### src/rtl/int_reservation_station_if.sv
// Issue, common-result-bus and dispatch signals of the integer reservation station.
// The master side is the issue stage / CDB / ALU; the slave side is the station.
interface int_reservation_station_if #(
  parameter int OP_WIDTH    = 6,
  parameter int RS_ID_WIDTH = 5
);
  logic                   issue_valid;
  logic                   issue_ready;
  logic [RS_ID_WIDTH-1:0] issue_rs_id;
  logic [OP_WIDTH-1:0]    issue_op;
  logic                   issue_a_valid;
  logic [31:0]            issue_a_value;
  logic [RS_ID_WIDTH-1:0] issue_a_rs_id;
  logic                   issue_b_valid;
  logic [31:0]            issue_b_value;
  logic [RS_ID_WIDTH-1:0] issue_b_rs_id;

  logic                   cdb_valid;
  logic [RS_ID_WIDTH-1:0] cdb_rs_id;
  logic [31:0]            cdb_value;

  logic                   disp_valid;
  logic                   disp_ready;
  logic [OP_WIDTH-1:0]    disp_op;
  logic [31:0]            disp_a;
  logic [31:0]            disp_b;
  logic [RS_ID_WIDTH-1:0] disp_rs_id;

  modport master (
    output issue_valid, issue_op,
    output issue_a_valid, issue_a_value, issue_a_rs_id,
    output issue_b_valid, issue_b_value, issue_b_rs_id,
    output cdb_valid, cdb_rs_id, cdb_value,
    output disp_ready,
    input  issue_ready, issue_rs_id,
    input  disp_valid, disp_op, disp_a, disp_b, disp_rs_id
  );

  modport slave (
    input  issue_valid, issue_op,
    input  issue_a_valid, issue_a_value, issue_a_rs_id,
    input  issue_b_valid, issue_b_value, issue_b_rs_id,
    input  cdb_valid, cdb_rs_id, cdb_value,
    input  disp_ready,
    output issue_ready, issue_rs_id,
    output disp_valid, disp_op, disp_a, disp_b, disp_rs_id
  );
endinterface

### src/rtl/int_reservation_station.sv
// Integer-unit reservation station: captures operands from issue and the CDB,
// dispatches the oldest entry whose operands are both valid.
module int_reservation_station #(
  parameter int ENTRIES     = 4,
  parameter int OP_WIDTH    = 6,
  parameter int RS_ID_WIDTH = 5,
  parameter int RS_ID_BASE  = 1
) (
  input  logic                    clk,
  input  logic                    rst,
  input  logic                    flush,
  int_reservation_station_if.slave rs
);
  localparam int IDX_W = (ENTRIES > 1) ? $clog2(ENTRIES) : 1;

  typedef logic [RS_ID_WIDTH-1:0] rs_id_t;
  typedef logic [IDX_W-1:0]       idx_t;

  typedef struct packed {
    logic                busy;
    logic [OP_WIDTH-1:0] op;
    logic                a_valid;
    logic [31:0]         a_value;
    rs_id_t              a_tag;
    logic                b_valid;
    logic [31:0]         b_value;
    rs_id_t              b_tag;
  } entry_t;

  entry_t             entry_q [ENTRIES];
  entry_t             entry_d [ENTRIES];
  // age_q[i][j] set means entry i was allocated before entry j
  logic [ENTRIES-1:0] age_q   [ENTRIES];
  logic [ENTRIES-1:0] age_d   [ENTRIES];

  logic [ENTRIES-1:0] ready;
  logic [ENTRIES-1:0] has_older;
  logic               free_found;
  idx_t               alloc_idx;
  logic               sel_found;
  idx_t               sel_idx;
  logic               issue_fire;
  logic               disp_fire;
  logic               a_fwd;
  logic               b_fwd;

  function automatic rs_id_t idx_to_id(input idx_t idx);
    return rs_id_t'(RS_ID_BASE) + rs_id_t'(idx);
  endfunction

  // Lowest-index free entry, from registered busy bits only.
  always_comb begin
    free_found = 1'b0;
    alloc_idx  = '0;
    for (int i = ENTRIES - 1; i >= 0; i--) begin
      if (!entry_q[i].busy) begin
        free_found = 1'b1;
        alloc_idx  = idx_t'(i);
      end
    end
  end

  // Oldest ready entry: the one no other ready entry is older than.
  always_comb begin
    ready     = '0;
    has_older = '0;
    sel_found = 1'b0;
    sel_idx   = '0;
    for (int i = 0; i < ENTRIES; i++) begin
      ready[i] = entry_q[i].busy && entry_q[i].a_valid && entry_q[i].b_valid;
    end
    for (int i = 0; i < ENTRIES; i++) begin
      for (int j = 0; j < ENTRIES; j++) begin
        if (ready[j] && age_q[j][i]) has_older[i] = 1'b1;
      end
    end
    for (int i = 0; i < ENTRIES; i++) begin
      if (ready[i] && !has_older[i]) begin
        sel_found = 1'b1;
        sel_idx   = idx_t'(i);
      end
    end
  end

  assign rs.issue_ready = free_found;
  assign rs.issue_rs_id = idx_to_id(alloc_idx);
  assign rs.disp_valid  = sel_found;
  assign rs.disp_rs_id  = idx_to_id(sel_idx);
  assign rs.disp_op     = sel_found ? entry_q[sel_idx].op      : '0;
  assign rs.disp_a      = sel_found ? entry_q[sel_idx].a_value : '0;
  assign rs.disp_b      = sel_found ? entry_q[sel_idx].b_value : '0;

  assign issue_fire = rs.issue_valid && free_found;
  assign disp_fire  = sel_found && rs.disp_ready;
  assign a_fwd      = rs.cdb_valid && (rs.cdb_rs_id == rs.issue_a_rs_id);
  assign b_fwd      = rs.cdb_valid && (rs.cdb_rs_id == rs.issue_b_rs_id);

  // NOTE: every variable gets its default before any conditional write, so no latch is inferred.
  always_comb begin
    entry_d = entry_q;
    age_d   = age_q;
    if (flush) begin
      for (int i = 0; i < ENTRIES; i++) entry_d[i].busy = 1'b0;
    end else begin
      if (rs.cdb_valid) begin
        for (int i = 0; i < ENTRIES; i++) begin
          if (entry_q[i].busy && !entry_q[i].a_valid && entry_q[i].a_tag == rs.cdb_rs_id) begin
            entry_d[i].a_valid = 1'b1;
            entry_d[i].a_value = rs.cdb_value;
          end
          if (entry_q[i].busy && !entry_q[i].b_valid && entry_q[i].b_tag == rs.cdb_rs_id) begin
            entry_d[i].b_valid = 1'b1;
            entry_d[i].b_value = rs.cdb_value;
          end
        end
      end
      if (disp_fire) entry_d[sel_idx].busy = 1'b0;
      // The allocated entry is free, so it never collides with the snoop or dispatch above.
      if (issue_fire) begin
        entry_d[alloc_idx].busy    = 1'b1;
        entry_d[alloc_idx].op      = rs.issue_op;
        entry_d[alloc_idx].a_valid = rs.issue_a_valid || a_fwd;
        entry_d[alloc_idx].a_value = rs.issue_a_valid ? rs.issue_a_value : rs.cdb_value;
        entry_d[alloc_idx].a_tag   = rs.issue_a_rs_id;
        entry_d[alloc_idx].b_valid = rs.issue_b_valid || b_fwd;
        entry_d[alloc_idx].b_value = rs.issue_b_valid ? rs.issue_b_value : rs.cdb_value;
        entry_d[alloc_idx].b_tag   = rs.issue_b_rs_id;
        for (int j = 0; j < ENTRIES; j++) begin
          age_d[alloc_idx][j] = 1'b0;
          age_d[j][alloc_idx] = entry_q[j].busy;
        end
      end
    end
  end

  // NOTE: the entry storage is reset as a whole because reset must return every field to zero.
  always_ff @(posedge clk or negedge rst) begin
    if (!rst) begin
      for (int i = 0; i < ENTRIES; i++) begin
        entry_q[i] <= '0;
        age_q[i]   <= '0;
      end
    end else begin
      entry_q <= entry_d;
      age_q   <= age_d;
    end
  end
endmodule
### src/flat_wrapper.sv
// flat-port wrapper written by rule: the top's interface ports become plain ports
module int_reservation_station_flat 
#(
  parameter int ENTRIES     = 4,
  parameter int OP_WIDTH    = 6,
  parameter int RS_ID_WIDTH = 5,
  parameter int RS_ID_BASE  = 1
)
  (clk, rst, flush, rs_issue_valid, rs_issue_op, rs_issue_a_valid, rs_issue_a_value, rs_issue_a_rs_id, rs_issue_b_valid, rs_issue_b_value, rs_issue_b_rs_id, rs_cdb_valid, rs_cdb_rs_id, rs_cdb_value, rs_disp_ready, rs_issue_ready, rs_issue_rs_id, rs_disp_valid, rs_disp_op, rs_disp_a, rs_disp_b, rs_disp_rs_id);
  int_reservation_station_if #(.OP_WIDTH(OP_WIDTH), .RS_ID_WIDTH(RS_ID_WIDTH)) rs_i ();
  input  logic clk;
  input  logic rst;
  input  logic flush;
  input wire logic [$bits(rs_i.issue_valid)-1:0] rs_issue_valid;
  input wire logic [$bits(rs_i.issue_op)-1:0] rs_issue_op;
  input wire logic [$bits(rs_i.issue_a_valid)-1:0] rs_issue_a_valid;
  input wire logic [$bits(rs_i.issue_a_value)-1:0] rs_issue_a_value;
  input wire logic [$bits(rs_i.issue_a_rs_id)-1:0] rs_issue_a_rs_id;
  input wire logic [$bits(rs_i.issue_b_valid)-1:0] rs_issue_b_valid;
  input wire logic [$bits(rs_i.issue_b_value)-1:0] rs_issue_b_value;
  input wire logic [$bits(rs_i.issue_b_rs_id)-1:0] rs_issue_b_rs_id;
  input wire logic [$bits(rs_i.cdb_valid)-1:0] rs_cdb_valid;
  input wire logic [$bits(rs_i.cdb_rs_id)-1:0] rs_cdb_rs_id;
  input wire logic [$bits(rs_i.cdb_value)-1:0] rs_cdb_value;
  input wire logic [$bits(rs_i.disp_ready)-1:0] rs_disp_ready;
  output wire logic [$bits(rs_i.issue_ready)-1:0] rs_issue_ready;
  output wire logic [$bits(rs_i.issue_rs_id)-1:0] rs_issue_rs_id;
  output wire logic [$bits(rs_i.disp_valid)-1:0] rs_disp_valid;
  output wire logic [$bits(rs_i.disp_op)-1:0] rs_disp_op;
  output wire logic [$bits(rs_i.disp_a)-1:0] rs_disp_a;
  output wire logic [$bits(rs_i.disp_b)-1:0] rs_disp_b;
  output wire logic [$bits(rs_i.disp_rs_id)-1:0] rs_disp_rs_id;
  assign rs_i.issue_valid = rs_issue_valid;
  assign rs_i.issue_op = rs_issue_op;
  assign rs_i.issue_a_valid = rs_issue_a_valid;
  assign rs_i.issue_a_value = rs_issue_a_value;
  assign rs_i.issue_a_rs_id = rs_issue_a_rs_id;
  assign rs_i.issue_b_valid = rs_issue_b_valid;
  assign rs_i.issue_b_value = rs_issue_b_value;
  assign rs_i.issue_b_rs_id = rs_issue_b_rs_id;
  assign rs_i.cdb_valid = rs_cdb_valid;
  assign rs_i.cdb_rs_id = rs_cdb_rs_id;
  assign rs_i.cdb_value = rs_cdb_value;
  assign rs_i.disp_ready = rs_disp_ready;
  assign rs_issue_ready = rs_i.issue_ready;
  assign rs_issue_rs_id = rs_i.issue_rs_id;
  assign rs_disp_valid = rs_i.disp_valid;
  assign rs_disp_op = rs_i.disp_op;
  assign rs_disp_a = rs_i.disp_a;
  assign rs_disp_b = rs_i.disp_b;
  assign rs_disp_rs_id = rs_i.disp_rs_id;
  int_reservation_station #(.ENTRIES(ENTRIES), .OP_WIDTH(OP_WIDTH), .RS_ID_WIDTH(RS_ID_WIDTH), .RS_ID_BASE(RS_ID_BASE)) u_core (.clk(clk), .rst(rst), .flush(flush), .rs(rs_i));
endmodule
### config.mk
export PLATFORM = asap7
export DESIGN_NAME = int_reservation_station_flat
export DESIGN_NICKNAME = d
export VERILOG_FILES = /design/src/rtl/int_reservation_station_if.sv /design/src/rtl/int_reservation_station.sv /design/src/flat_wrapper.sv
export SDC_FILE = /design/constraint.sdc
export NUM_CORES = 1
export LEC_CHECK = 0
export BUFFER_PORTS_ARGS = -buffer_cell BUFx3_ASAP7_75t_R
export CELL_PAD_IN_SITES_DETAIL_PLACEMENT = 2
export CELL_PAD_IN_SITES_GLOBAL_PLACEMENT = 2
export CORE_MARGIN = 1
export CORE_UTILIZATION = 42
export CORNER = TC
export DETAILED_ROUTE_END_ITERATION = 10
export PLACE_DENSITY_LB_ADDON = 0.12
export SYNTH_ARGS = -nofsm -noshare
export SYNTH_HDL_FRONTEND = slang
export SYNTH_SLANG_ARGS = --single-unit
### constraint.sdc
# times in ps, capacitances in fF
create_clock -name clk -period 400 [get_ports clk]
set_clock_uncertainty 20 [all_clocks]
set_input_delay 20 -clock clk [delete_from_list [all_inputs] [get_ports clk]]
set_output_delay 20 -clock clk [all_outputs]
set_load 0.5 [all_outputs]
# ---- After elaboration in Yosys (flattened, before gate mapping)
# Cells that the tools add are included.
dict set report word_totals {
  regBits 348
  inputBits 125
  out_inout_bits 82
  word_cells 242
}
dict set report op_classes {
  n_addsub 2
  order_cmp 6
  n_eq_ne 10
  muxes 111
  n_bitwise 11
  reduce_logical 66
}
# operator count
set ops {}
lappend ops {{$bwmux W332} 9}
lappend ops {{$demux W83 S2} 9}
lappend ops {{$mux W332} 3}
lappend ops {{$mux W33} 24}
lappend ops {{$mux W82} 3}
lappend ops {{$bmux W83 S2} 1}
lappend ops {{$mux W83} 2}
lappend ops {{$mux W32} 4}
lappend ops {{$mux W76} 1}
lappend ops {{$mux W75} 1}
lappend ops {{$and A16 B16 Y16} 4}
lappend ops {{$not A16 Y16} 4}
lappend ops {{$logic_and A1 B1 Y1} 51}
lappend ops {{$eq A5 B5 Y1} 10}
lappend ops {{$mux W43} 1}
lappend ops {{$mux W38} 1}
lappend ops {{$mux W37} 1}
lappend ops {{$demux W4 S2} 4}
lappend ops {{$mux W1} 31}
lappend ops {{$bwmux W4} 4}
lappend ops {{$mux W2} 7}
lappend ops {{$logic_not A1 Y1} 12}
lappend ops {{$add A1 B2 Y3 const A} 2}
lappend ops {{$ge A3 B3 Y1 const B} 2}
lappend ops {{12 further kinds} 15}

# ---- Logic depth before layout (Yosys ltp)
# Gate-level depths: netlist (run 1).
dict set report logic_depth {
  depth_word 30
  ltp_mapped 9
  depth_no_buf 6
}

# ---- Least setup slack after synthesis (run 1)
# OpenSTA, ideal clock, no wires.
dict set report synth_path {
  path_type {register to register}
  start {register u_core.entry_q[331] (netlist bit)}
  end {register u_core.entry_q[182] (netlist bit)}
  setup_ps 27.0
  t_arrival_ps 274.0
  required_ps 353.0
  slack_ps 79.0
  path_stages_with_launch 9
  path_buffers 4
  period_less_slack_ps 321.0
  cell_sequence {DFFASRHQNx1 > BUFx3 > INVx1 > AND3x1 > BUFx3 > BUFx3 > BUFx3 > AOI22x1 > OAI22x1}
}
dict set report synth_between {
  elab_chain_len 26
  word_cells_on_any_way 68
  classes_between {order compare: 2; mux: 47; bitwise: 2; reduce/logical: 17}
}
# item line_no
set synth_rtl {}
lappend synth_rtl {{start: declaration} int_reservation_station.sv:30} ;# entry_t entry_q [ENTRIES];
lappend synth_rtl {{start signal: assignment} int_reservation_station.sv:144} ;# entry_q <= entry_d;
lappend synth_rtl {{$logic_and A1 B1 Y1 (2 in series)} int_reservation_station.sv:70} ;# ready[i] = entry_q[i].busy && entry_q[i].a_valid && entry_q[i].b_valid;
lappend synth_rtl {{$logic_and A1 B1 Y1} int_reservation_station.sv:74} ;# if (ready[j] && age_q[j][i]) has_older[i] = 1'b1;
lappend synth_rtl {{$mux W1 (4 in series)} int_reservation_station.sv:74}
lappend synth_rtl {{$logic_not A1 Y1} int_reservation_station.sv:78} ;# if (ready[i] && !has_older[i]) begin
lappend synth_rtl {{$logic_and A1 B1 Y1} int_reservation_station.sv:78}
lappend synth_rtl {{$mux W1} int_reservation_station.sv:78}
lappend synth_rtl {{$mux W2 (2 in series)} int_reservation_station.sv:78}
lappend synth_rtl {{$not A2 Y3 (not written as such)} int_reservation_station.sv:117} ;# if (disp_fire) entry_d[sel_idx].busy = 1'b0;
lappend synth_rtl {{[5 not listed]} n/a}
lappend synth_rtl {{$bwmux W332} int_reservation_station.sv:121} ;# entry_d[alloc_idx].op = rs.issue_op;
lappend synth_rtl {{$bwmux W332} int_reservation_station.sv:122} ;# entry_d[alloc_idx].a_valid = rs.issue_a_valid || a_fwd;
lappend synth_rtl {{$bwmux W332} int_reservation_station.sv:123} ;# entry_d[alloc_idx].a_value = rs.issue_a_valid ? rs.issue_a_value : rs.cdb_value;
lappend synth_rtl {{$bwmux W332} int_reservation_station.sv:124} ;# entry_d[alloc_idx].a_tag = rs.issue_a_rs_id;
lappend synth_rtl {{$bwmux W332} int_reservation_station.sv:125} ;# entry_d[alloc_idx].b_valid = rs.issue_b_valid || b_fwd;
lappend synth_rtl {{$bwmux W332} int_reservation_station.sv:126} ;# entry_d[alloc_idx].b_value = rs.issue_b_valid ? rs.issue_b_value : rs.cdb_value;
lappend synth_rtl {{$bwmux W332} int_reservation_station.sv:127} ;# entry_d[alloc_idx].b_tag = rs.issue_b_rs_id;
lappend synth_rtl {{$mux W332 *} int_reservation_station.sv:119} ;# if (issue_fire) begin
# Every way passes the cells marked *; elsewhere a longest branch is shown, timed or not. The select of a mux whose other input is x is not followed.
# A chain may end at the register's enable or synchronous reset.

# ---- Worst setup path in the final report (run 1)
dict set report layout_path {
  start {register u_core.entry_q[331] (netlist bit)}
  end {output rs_disp_b[2]}
}
dict set report layout_between {
  elab_chain_len 17
  word_cells_on_any_way 42
  classes_between {mux: 27; bitwise: 1; reduce/logical: 14}
}
# item line_no
set layout_rtl {}
lappend layout_rtl {{$logic_and A1 B1 Y1 * (2 in series)} int_reservation_station.sv:70}
lappend layout_rtl {{$logic_and A1 B1 Y1} int_reservation_station.sv:74}
lappend layout_rtl {{$mux W1 (4 in series)} int_reservation_station.sv:74}
lappend layout_rtl {{$logic_not A1 Y1} int_reservation_station.sv:78}
lappend layout_rtl {{$logic_and A1 B1 Y1} int_reservation_station.sv:78}
lappend layout_rtl {{$mux W1} int_reservation_station.sv:78}
lappend layout_rtl {{$mux W2 (2 in series)} int_reservation_station.sv:78}
lappend layout_rtl {{$not A2 Y3 (not written as such)} int_reservation_station.sv:91} ;# assign rs.disp_b = sel_found ? entry_q[sel_idx].b_value : '0;
lappend layout_rtl {{$bmux W83 S2} int_reservation_station.sv:91}
lappend layout_rtl {{$mux W82 (2 in series)} n/a}
lappend layout_rtl {{$mux W32 *} int_reservation_station.sv:91}
lappend layout_rtl {{end: declaration} flat_wrapper.sv:31} ;# output wire logic [$bits(rs_i.disp_b)-1:0] rs_disp_b;
# Marked as above.

==> results of run 1 <==
-- cells in the final DEF (no fill, tap or decap), types with 5 or more instances in the layout --
| cell | n |
|---|---|
| INVx1 | 116 |
| AO22x1 | 131 |
| AO22x2 | 29 |
| BUFx2 | 427 |
| XOR2x2 | 30 |
| BUFx10 | 8 |
| BUFx6f | 25 |
| NAND2x1 | 88 |
| AO32x1 | 65 |
| AO21x1 | 289 |
| AND3x1 | 79 |
| NOR2x1 | 62 |
| OA21x2 | 164 |
| BUFx16f | 26 |
| AOI211x1 | 71 |
| OR3x1 | 72 |
| AND4x1 | 9 |
| XOR2x1 | 7 |
| INVx3 | 5 |
| TIEHIx1 | 348 |
| OR4x1 | 18 |
| XNOR2x2 | 12 |
| AOI21x1 | 18 |
| OAI21x1 | 5 |
| BUFx8 | 10 |
| AND2x2 | 114 |
| AND5x2 | 6 |
| OAI22x1 | 96 |
| BUFx3 | 260 |
| AOI22x1 | 92 |
| DFFASRHQNx1 | 348 |
-- stage by stage --
stage	instance area (um^2)	util (%)	std cells	TNS, ps
after floorplan	339.1	-	2562	0
after global placement	352.3	46.18	2838	0
after detailed placement	352.3	46.18	2838	0
after CTS	396.1	51.92	3320	-3395
after global routing	397.5	52.10	3325	-6570
final	397.5	52.10	3325	-6459
-- power groups by stage --
stage	registers [mW]	clock network, mW	logic [mW]
final	1.31	0.822	0.970
after global routing	1.32	0.849	1.00
after CTS	1.31	0.817	0.941
after detailed placement	1.33	0	0.819
after global placement	1.32	0	0.807
after floorplan	1.30	0	0.657
-- worst max-delay path, stage by stage, from the launching register on --
cell	delay [ps]
DFFASRHQNx1	80
OR4x1	51
AND2x2	33
BUFx16f	27
AO21x1	52
AO21x1	23
AOI211x1	24
BUFx3	24
-- cell families (layout without fill, tap and decap cells) --
group	Yosys count	in the layout	share of synthesized area (%)
flops	348	348	40.74
other cells	2	352	0.02702
compound gates	963	963	35.24
xor+xnor	49	49	2.459
simple gates	464	464	13.06
buf+inv	386	893	8.474
-- per-layer routing --
metal	up-vias	global-route usage, %
M5	0	3.588
M7	-	0
M2	17050	37.17
M4	266	4.860
M3	2566	35.34
M6	0	0
M1	9333	-
-- flip-flops by register name, indices dropped and copies added (netlist names) --
signal	cells
u_core.entry_q	332
u_core.age_q	16
-- cell type report --
class / count / area [um^2]
tie: 352 / 15.40
clock inverter: 4 / 0.2916
tap: 256 / 7.465
fill: 4995 / 365.4
sequential: 348 / 131.9
timing repair buffer: 736 / 63.61
inverter: 121 / 5.468
clock buffer: 32 / 8.238
multi-input combinational: 1476 / 165.1
-- repair_timing --
item,4_1_cts,5_1_grt
cloned,5,2
pin swaps,12,20
hold buffers,425,0
endpoints found under the setup margin,74,91
setup buffers,16,3
hold endpoints to repair,684,0
-- synth_stat cells, types with 72 or more instances --
cell and count:
AND2x2 115, AND3x1 81, AO21x1 289, AO22x1 131, AOI22x1 92, BUFx2 213
DFFASRHQNx1 348, INVx1 119, NAND2x1 89, OA21x2 164, OAI22x1 96, OR3x1 72
-- worst paths after layout --
check,endpoint,slack [ps],cells past startpoint
max,rs_disp_b[2],-128,7
min,u_core.entry_q[271]$_DFFE_PN0N_,4,5
max reg2reg,u_core.entry_q[116]$_DFFE_PN0N_,4,6
min reg2reg,u_core.entry_q[185]$_DFFE_PN0N_,36,1
max in group asynchronous,u_core.entry_q[51]$_DFFE_PN0N_,187,7
min in group asynchronous,u_core.entry_q[22]$_DFFE_PN0N_,19,6
==> out/metrics.csv, run 1 <==
metric,value,unit
initial core utilization,42.44,%
# rows,102,
Critical Path End Type,primary output,
Layout area overhead,22.75,%
hold wc startpoint,rs_cdb_value[17],
Core Area,762.9,um^2
Clock Path Buffers,3,
Iter 0 DRT Violations,602,
maxcap violations,0,
cell taking the most area after synthesis,DFFASRHQNx1,
sequential power share,42.3,%
post-route DRC violation count,0,
Clock Sinks,348,
CTS Buf Count,22,
internal power,2.090,mW
vias,29210,
Vias/cell,8.786,
critical path launch point type,flop,
number of global-route vias before repair,26760,
most used flip-flop cell after synthesis,DFFASRHQNx1,
Post-synth ARST share,100.0,%
Max-slew headroom,11.34,%
Die Area,886.0,um^2
M2 wire length,4237,um
synth unique cells,40,
worst-skew pair later-pin latency,94,ps
"Avg Cell Area, Syn",0.1464,um^2
CTS tree,built,
Die Ht,29.77,um
ANT cells,0,
DR pass1 iterations,5,
H-tree depth,1,
Post-Syn Area,323.8,um^2
global-route total usage across every layer,16.62,%
f_max,1894,MHz
VDD IR-drop max,3.818,mV
status,"finished, violations left",
sequential share of the synthesized area,40.74,%
Avg WL per Cell,3.812,um
post-synth top area share,40.74,%
Clock transition at path regs,18,ps
sw frac,32.69,%
worst reg2reg startpoint,u_core.entry_q[248]$_DFF_PN0_,
Worst Path Max Fanout,70,
Critical Path AT,488,ps
final net count,3182,
I/O Buffers,202,
Gate Count Post-Synth,2212,
GRT overflow,0,
worst setup margin,-128.0,ps
post-layout min period,528.0,ps
Net Switching,1.015,mW
max-slew violations,0,
DP Wirelength,6965,um
combinational fraction of design power,31.2,%
clock root buffer,BUFx8,
Clk network pwr share,26.5,%
RSZ-0062 raised after global routing,yes,
final hold vios,0,
crit path from,u_core.entry_q[331]$_DFF_PN0_,
M4 routed WL,1649,um
CP Data Required Time,360,ps
YS warnings,1,
Die W,29.77,um
largest net degree at the start of global routing,97,
Worst Hold Class,in -> reg,
actual slew at the worst max-slew pin,283.7,ps
Yosys reg bits,348,
routability cong.,0.5909,
Pwr Density,7812,mW/mm^2
I/O pin count,207,
"top cells by area, synth","DFFASRHQNx1 41%, AO21x1 7.8%, AO22x1 5.3%",
"worst slack, placed",22.99,ps
share of cells above drive strength 1,37.41,%
worst hold slack,4.354,ps
routed wl M3,6369,um
final period utilization,132.0,%
Lkg Pwr,319.3,nW
Post-DRT Antenna Nets,0,
final wirelength,12680,um
highest metal used,M5,
final count of negative-setup-slack endpoints,73,
Tot Pwr,3.105,mW
failing checks,setup timing,
first-pass GRT wire length,17910,um
Critical Setup Path Class,reg -> out,
No activity file was read; power rests on OpenSTA's default activity.
==> inputs of run 2 (changes only) <==
--- a/constraint.sdc
+++ b/constraint.sdc
@@ -5,2 +5,2 @@
 set_output_delay 20 -clock clk [all_outputs]
-set_load 0.5 [all_outputs]
+set_load 1 [all_outputs]
==> run 2 against run 1 <==
  * The run still ends with setup timing unresolved
  * Maximum frequency increased by 12%
  * Hold slack got worse by 0.29 ps
  * Combinational power up 5%
  * Sequential cell count unchanged
  * Non-clock buffer count grew 44
  * Die area unchanged
  * Count of clock-buffer cells in the layout unchanged
  * Register-to-register slack worse by 23 ps
  * First-iteration DRC count up 11%
  * Critical endpoint is now rs_disp_a[10]
  * Largest cell class unchanged
==> out/metrics.csv, run 2 (same netlist as run 1, synthesis figures left out) <==
metric,value,unit,change
worst-skew pair later-pin latency,99,ps,+5 ps
ANT cells,0,,unchanged
DR pass1 iterations,4,,-1
routability cong.,0.5923,,+0.24%
H-tree depth,1,,unchanged
r2r worst-path depth,9,,+3
Clock Sinks,348,,unchanged
Critical Setup Path Class,reg -> out,,
VDD IR-drop max,3.914,mV,+2.5%
final wirelength,13040,um,+2.9%
I/O pin count,207,,unchanged
RR Endpoint,u_core.entry_q[20]$_DFFE_PN0N_,,
"leading cell type in the layout, fill and taps excluded",BUFx2,,
r2r setup slk,-19,ps,-23 ps
Clock Path Buffers,3,,unchanged
Avg WL per Cell,3.865,um,+1.4%
M2 wire length,4336,um,+2.3%
fin area,406.3,um^2,+2.2%
Die Area,886.0,um^2,unchanged
"slowest stage cell, crit path",DFFASRHQNx1,,
Tot Pwr,3.195,mW,+2.9%
Max-slew headroom,11.87,%,+0.52 points
max-slew violations,0,,unchanged
worst setup margin,-71.53,ps,+56.46 ps
CP Data Required Time,360,ps,about the same
initial core utilization,42.44,%,unchanged
Iter 0 DRT Violations,670,,+11%
final net count,3226,,+1.4%
maxcap violations,0,,unchanged
DP Wirelength,6951,um,-0.21%
critical path launch point type,flop,,
GRT M3 Usage,35.25,%,-0.090 points
RSZ-0062 raised after global routing,yes,,
Biggest register,u_core.entry_q,,
biggest regs,"u_core.entry_q (332), u_core.age_q (16)",,
final hold vios,0,,unchanged
failing checks,setup timing,,
FILL cells,5052,,+1.1%
first-pass GRT wire length,17790,um,-0.67%
max incr delay on CP,75,ps,-5 ps
Layout area overhead,25.49,%,
CTS tree,built,,
Vias/cell,8.758,,-0.32%
Worst Path Max Fanout,6,,-91%
Lkg Pwr,340.2,nW,+6.6%
number of global-route vias before repair,26950,,+0.70%
CP Cell Sequence,OR4x1 > AND2x4 > BUFx3 > NAND2x2 > AND3x4 > BUFx12f > BUFx12f > AOI211x1 > BUFx3,,
f_max,2121,MHz,+12%
vias,29540,,+1.1%
I/O Buffers,202,,unchanged
status,"finished, violations left",,
post-route DRC violation count,0,,unchanged
post-layout min period,471.5,ps,-56.46 ps
global route hottest layer,M2,,
Core Area,762.9,um^2,unchanged
most frequent cells in the layout,"428 x BUFx2, 348 x DFFASRHQNx1, 348 x TIEHIx1",,
hold depth,6,,+1
GRT overflow,0,,unchanged
hold wc startpoint,rs_cdb_value[8],,
M4 routed WL,1727,um,+4.7%
area post-placement,352.7,um^2,+0.11%
# rows,102,,unchanged
actual slew at the worst max-slew pin,282.0,ps,-1.679 ps
final count of negative-setup-slack endpoints,109,,+49%
global-route total usage across every layer,16.43,%,-0.18 points
share of cells above drive strength 1,38.31,%,+0.90 points
max FFs per register,332,,unchanged
final period utilization,117.9,%,-14 points
CTS Buf Count,22,,unchanged
Die Ht,29.77,um,unchanged
Clock transition at path regs,21,ps,+3 ps
largest net degree at the start of global routing,99,,+2.1%
Critical Path AT,432,ps,-56 ps
routed wl M3,6599,um,+3.6%
M2 usage,37.20,%,about the same
endpoint of the worst hold path,u_core.entry_q[179]$_DFFE_PN0N_,,
Critical Path End Type,primary output,,
Post-DRT Antenna Nets,0,,unchanged
GR Layer Usage M4,4.256,%,-0.60 points
Pwr Density,7864,mW/mm^2,+0.66%
Die W,29.77,um,unchanged
clock root buffer,BUFx8,,
Worst Hold Class,in -> reg,,
worst reg2reg startpoint,u_core.entry_q[331]$_DFF_PN0_,,
[run 2: cell count changes in the layout (fill, tap and decap cells not counted), sizes merged]
cell / delta
INV: +3
CKINVDC: +1
BUF: +44
[run 2: area by class of cell]
type / count / area (um^2) / area share (%)
clock buffer: 32 / 8.325 / 2.049
tap: 256 / 7.465 / 1.837
multi-input combinational: 1476 / 165.1 / 40.64
timing repair buffer: 780 / 71.62 / 17.63
inverter: 121 / 5.453 / 1.342
sequential: 348 / 131.9 / 32.47
clock inverter: 8 / 1.021 / 0.2512
tie: 352 / 15.40 / 3.789
[run 2: per-layer routing]
layer	part of all wire (%)	vias up
M3	51	2626
M4	13	256
M5	2.8	2
M2	33	17230
M1	-	9424
M6	0.023	0
M7	0	-
[run 2: through the flow]
stage / utilization, % / setup slack [ps] / cells / hold slack [ps] / TNS, ps
floorplan: - / 77.44 / 2562 / -21.16 / 0
global placement: 46.23 / 16.20 / 2841 / 6.895 / 0
detailed placement: 46.23 / 16.07 / 2841 / 8.167 / 0
CTS: 51.98 / -55.08 / 3327 / 0.1475 / -3569
global route: 53.26 / -81.75 / 3373 / 0.4808 / -5590
finish: 53.26 / -71.53 / 3373 / 4.068 / -4899
[run 2: what timing repair did]
action	4_1_cts	5_1_grt
hold buffers	424	2
gates cloned	2	17
hold endpoints to repair	693	5
endpoints found under the setup margin	74	120
pin swaps	12	38
setup buffers	20	26
[run 2: worst max-delay path by stage]
stage	from	to	slack (ps)
2_1_floorplan	u_core.entry_q[331]$_DFF_PN0_	rs_disp_a[19]	77
3_3_place_gp	u_core.entry_q[324]$_DFFE_PN0N_	rs_disp_b[1]	16
3_5_place_dp	u_core.entry_q[324]$_DFFE_PN0N_	rs_disp_b[29]	16
4_1_cts	u_core.entry_q[75]$_DFFE_PN0N_	rs_disp_a[30]	-55
5_1_grt	u_core.entry_q[158]$_DFFE_PN0N_	rs_disp_a[10]	-82
6_report	u_core.entry_q[158]$_DFFE_PN0N_	rs_disp_a[10]	-72
[run 2: power by group]
part,switching (mW),internal (mW)
registers,0.165,1.15
clock network,0.419,0.446
logic,0.478,0.538
[run 2: critical path, delay by kind of cell, from the launching register on]
kind,cells,cell delay (ps)
AOI/OAI and AO/OA,1,13
DFF,1,75
buffers and inverters,4,98
and+or+nand+nor,4,139
==> inputs of run 3 (changes only) <==
- GPL_ROUTABILITY_DRIVEN: default -> 0
- SETUP_SLACK_MARGIN: default -> 5.0
==> run 3 against run 2 <==
  * The run still ends with setup timing unresolved
  * Sequential power about the same
  * Core utilization decreased by 0.44 points
  * Die area unchanged
  * Design area decreased by 0.82%
  * Sequential share of layout area increased by 0.27 points
  * Count of clock-buffer cells in the layout unchanged
  * Final cell count decreased by 0.71%
  * Sequential cell count unchanged
==> out/metrics.csv, run 3 (same netlist as run 1, synthesis figures left out) <==
metric,value,unit,change
status,"finished, violations left",,
failing checks,setup timing,,
GRT M3 Usage,35.63,%,+0.38 points
Clock Sinks,348,,unchanged
CTS Buf Count,22,,unchanged
final period utilization,118.0,%,+0.14 points
biggest regs,"u_core.entry_q (332), u_core.age_q (16)",,
Lkg Pwr,332.8,nW,-2.2%
post-layout min period,472.1,ps,+0.5700 ps
Biggest register,u_core.entry_q,,
GR Layer Usage M4,4.381,%,+0.13 points
worst-skew pair later-pin latency,99,ps,about the same
Post-DRT Antenna Nets,0,,unchanged
VDD IR-drop max,3.800,mV,-2.9%
GRT overflow,0,,unchanged
I/O pin count,207,,unchanged
vias,29330,,-0.73%
number of global-route vias before repair,26950,,+0.0074%
max FFs per register,332,,unchanged
RSZ-0062 raised after global routing,yes,,
final core occ,52.82,%,-0.44 points
maxcap violations,0,,unchanged
final hold vios,0,,unchanged
ANT cells,0,,unchanged
CTS tree,built,,
final wirelength,13020,um,-0.16%
Iter 0 DRT Violations,589,,-12%
Worst Path Max Fanout,6,,unchanged
Fin Setup TNS,-4486,ps,+412.7 ps
Critical Path End Type,primary output,,
first-pass GRT wire length,17830,um,+0.26%
H-tree depth,1,,unchanged
Pwr Density,7889,mW/mm^2,+0.31%
DR pass1 iterations,5,,+1
Avg WL per Cell,3.887,um,+0.55%
largest net degree at the start of global routing,99,,unchanged
CP Data Required Time,360,ps,about the same
Die Ht,29.77,um,unchanged
f_max,2118,MHz,-0.12%
Max-slew headroom,26.84,%,+15 points
I/O Buffers,202,,unchanged
final net count,3202,,-0.74%
Tot Pwr,3.179,mW,-0.51%
max-slew violations,0,,unchanged
actual slew at the worst max-slew pin,234.1,ps,-47.91 ps
clock root buffer,BUFx8,,
Critical Setup Path Class,reg -> out,,
critical path launch point type,flop,,
worst setup margin,-72.10,ps,-0.5700 ps
DP Wirelength,6951,um,unchanged
r2r setup slk,4,ps,+23 ps
Core Area,762.9,um^2,unchanged
initial core utilization,42.44,%,unchanged
post-route DRC violation count,0,,unchanged
global-route total usage across every layer,16.50,%,+0.065 points
Layout area overhead,24.46,%,
Clock Path Buffers,3,,unchanged
Die W,29.77,um,unchanged
global route hottest layer,M2,,
"leading cell type in the layout, fill and taps excluded",BUFx2,,
most frequent cells in the layout,"418 x BUFx2, 348 x DFFASRHQNx1, 348 x TIEHIx1",,
Die Area,886.0,um^2,unchanged
# rows,102,,unchanged
Worst Hold Class,in -> reg,,
Critical Path AT,432,ps,about the same
Vias/cell,8.756,,about the same
M2 usage,36.96,%,-0.24 points
Clock transition at path regs,22,ps,about the same
final count of negative-setup-slack endpoints,74,,-32%
share of cells above drive strength 1,37.83,%,-0.48 points
-- run 3: changes by cell type in the layout (fill, tap and decap cells not counted), sizes merged --
cell / before / now
BUF: 812 / 788
-- run 3: final timing paths --
path                                                      start                              end  depth (start not counted)
worst min-delay path                               rs_cdb_valid  u_core.entry_q[120]$_DFFE_PN0N_                          6
min in group asynchronous                                   rst      u_core.age_q[8]$_DFFE_PN0P_                          6
max in group asynchronous                                   rst  u_core.entry_q[177]$_DFFE_PN0N_                          7
worst max-delay path             u_core.entry_q[75]$_DFFE_PN0N_                    rs_disp_a[20]                         10
worst min register to register  u_core.entry_q[180]$_DFFE_PN0N_  u_core.entry_q[180]$_DFFE_PN0N_                          1
worst max register to register  u_core.entry_q[251]$_DFFE_PN0P_  u_core.entry_q[277]$_DFFE_PN0N_                          7
-- run 3: metrics by stage --
step,setup slack [ps],hold WS (ps),area [um^2],instances
after detailed placement,16.07,8.167,352.7,2841
after CTS,-55.08,0.1475,395.9,3318
after global placement,16.20,6.895,352.7,2841
after floorplan,77.44,-21.16,339.1,2562
after global routing,-80.05,0.4168,403.0,3349
final,-72.10,2.510,403.0,3349
-- run 3: timing repair --
| action | CTS | global route |
|---|---|---|
| hold buffers | 415 | 1 |
| gates cloned | 2 | 12 |
| endpoints found under the hold margin | 693 | 1 |
| pin swaps | 12 | 21 |
| setup endpoints to repair | 74 | 133 |
| setup buffers | 20 | 17 |
-- run 3: cell type report --
cell class | count | area [um^2]
fillers | 5058 | 359.9
multi-input cells | 1476 | 165.0
flip-flops and latches | 348 | 131.9
repair buffers | 756 | 68.41
tie cells | 352 | 15.40
clock buffers | 32 | 8.325
well taps | 256 | 7.465
inverters | 121 | 5.453
clock inverters | 8 | 1.021
-- run 3: critical path, stage by stage (launching register included) --
cell	delay, ps
DFFASRHQNx1	80
BUFx3	30
OR4x1	40
AND2x4	25
NAND2x2	15
AND3x4	41
BUFx12f	26
BUFx12f	20
BUFx3	17
AOI211x1	10
BUFx3	24
-- run 3: power by group --
part,switching [mW],internal (mW)
registers,0.165,1.15
clock network,0.421,0.446
logic,0.473,0.524
-- run 3: routing by layer --
layer  vias up  wire length (um)
M1        9376                 -
M2       17070              4302
M3        2590              6603
M4         283              1733
M5           4               355
M6           2                 8
M7           -                12
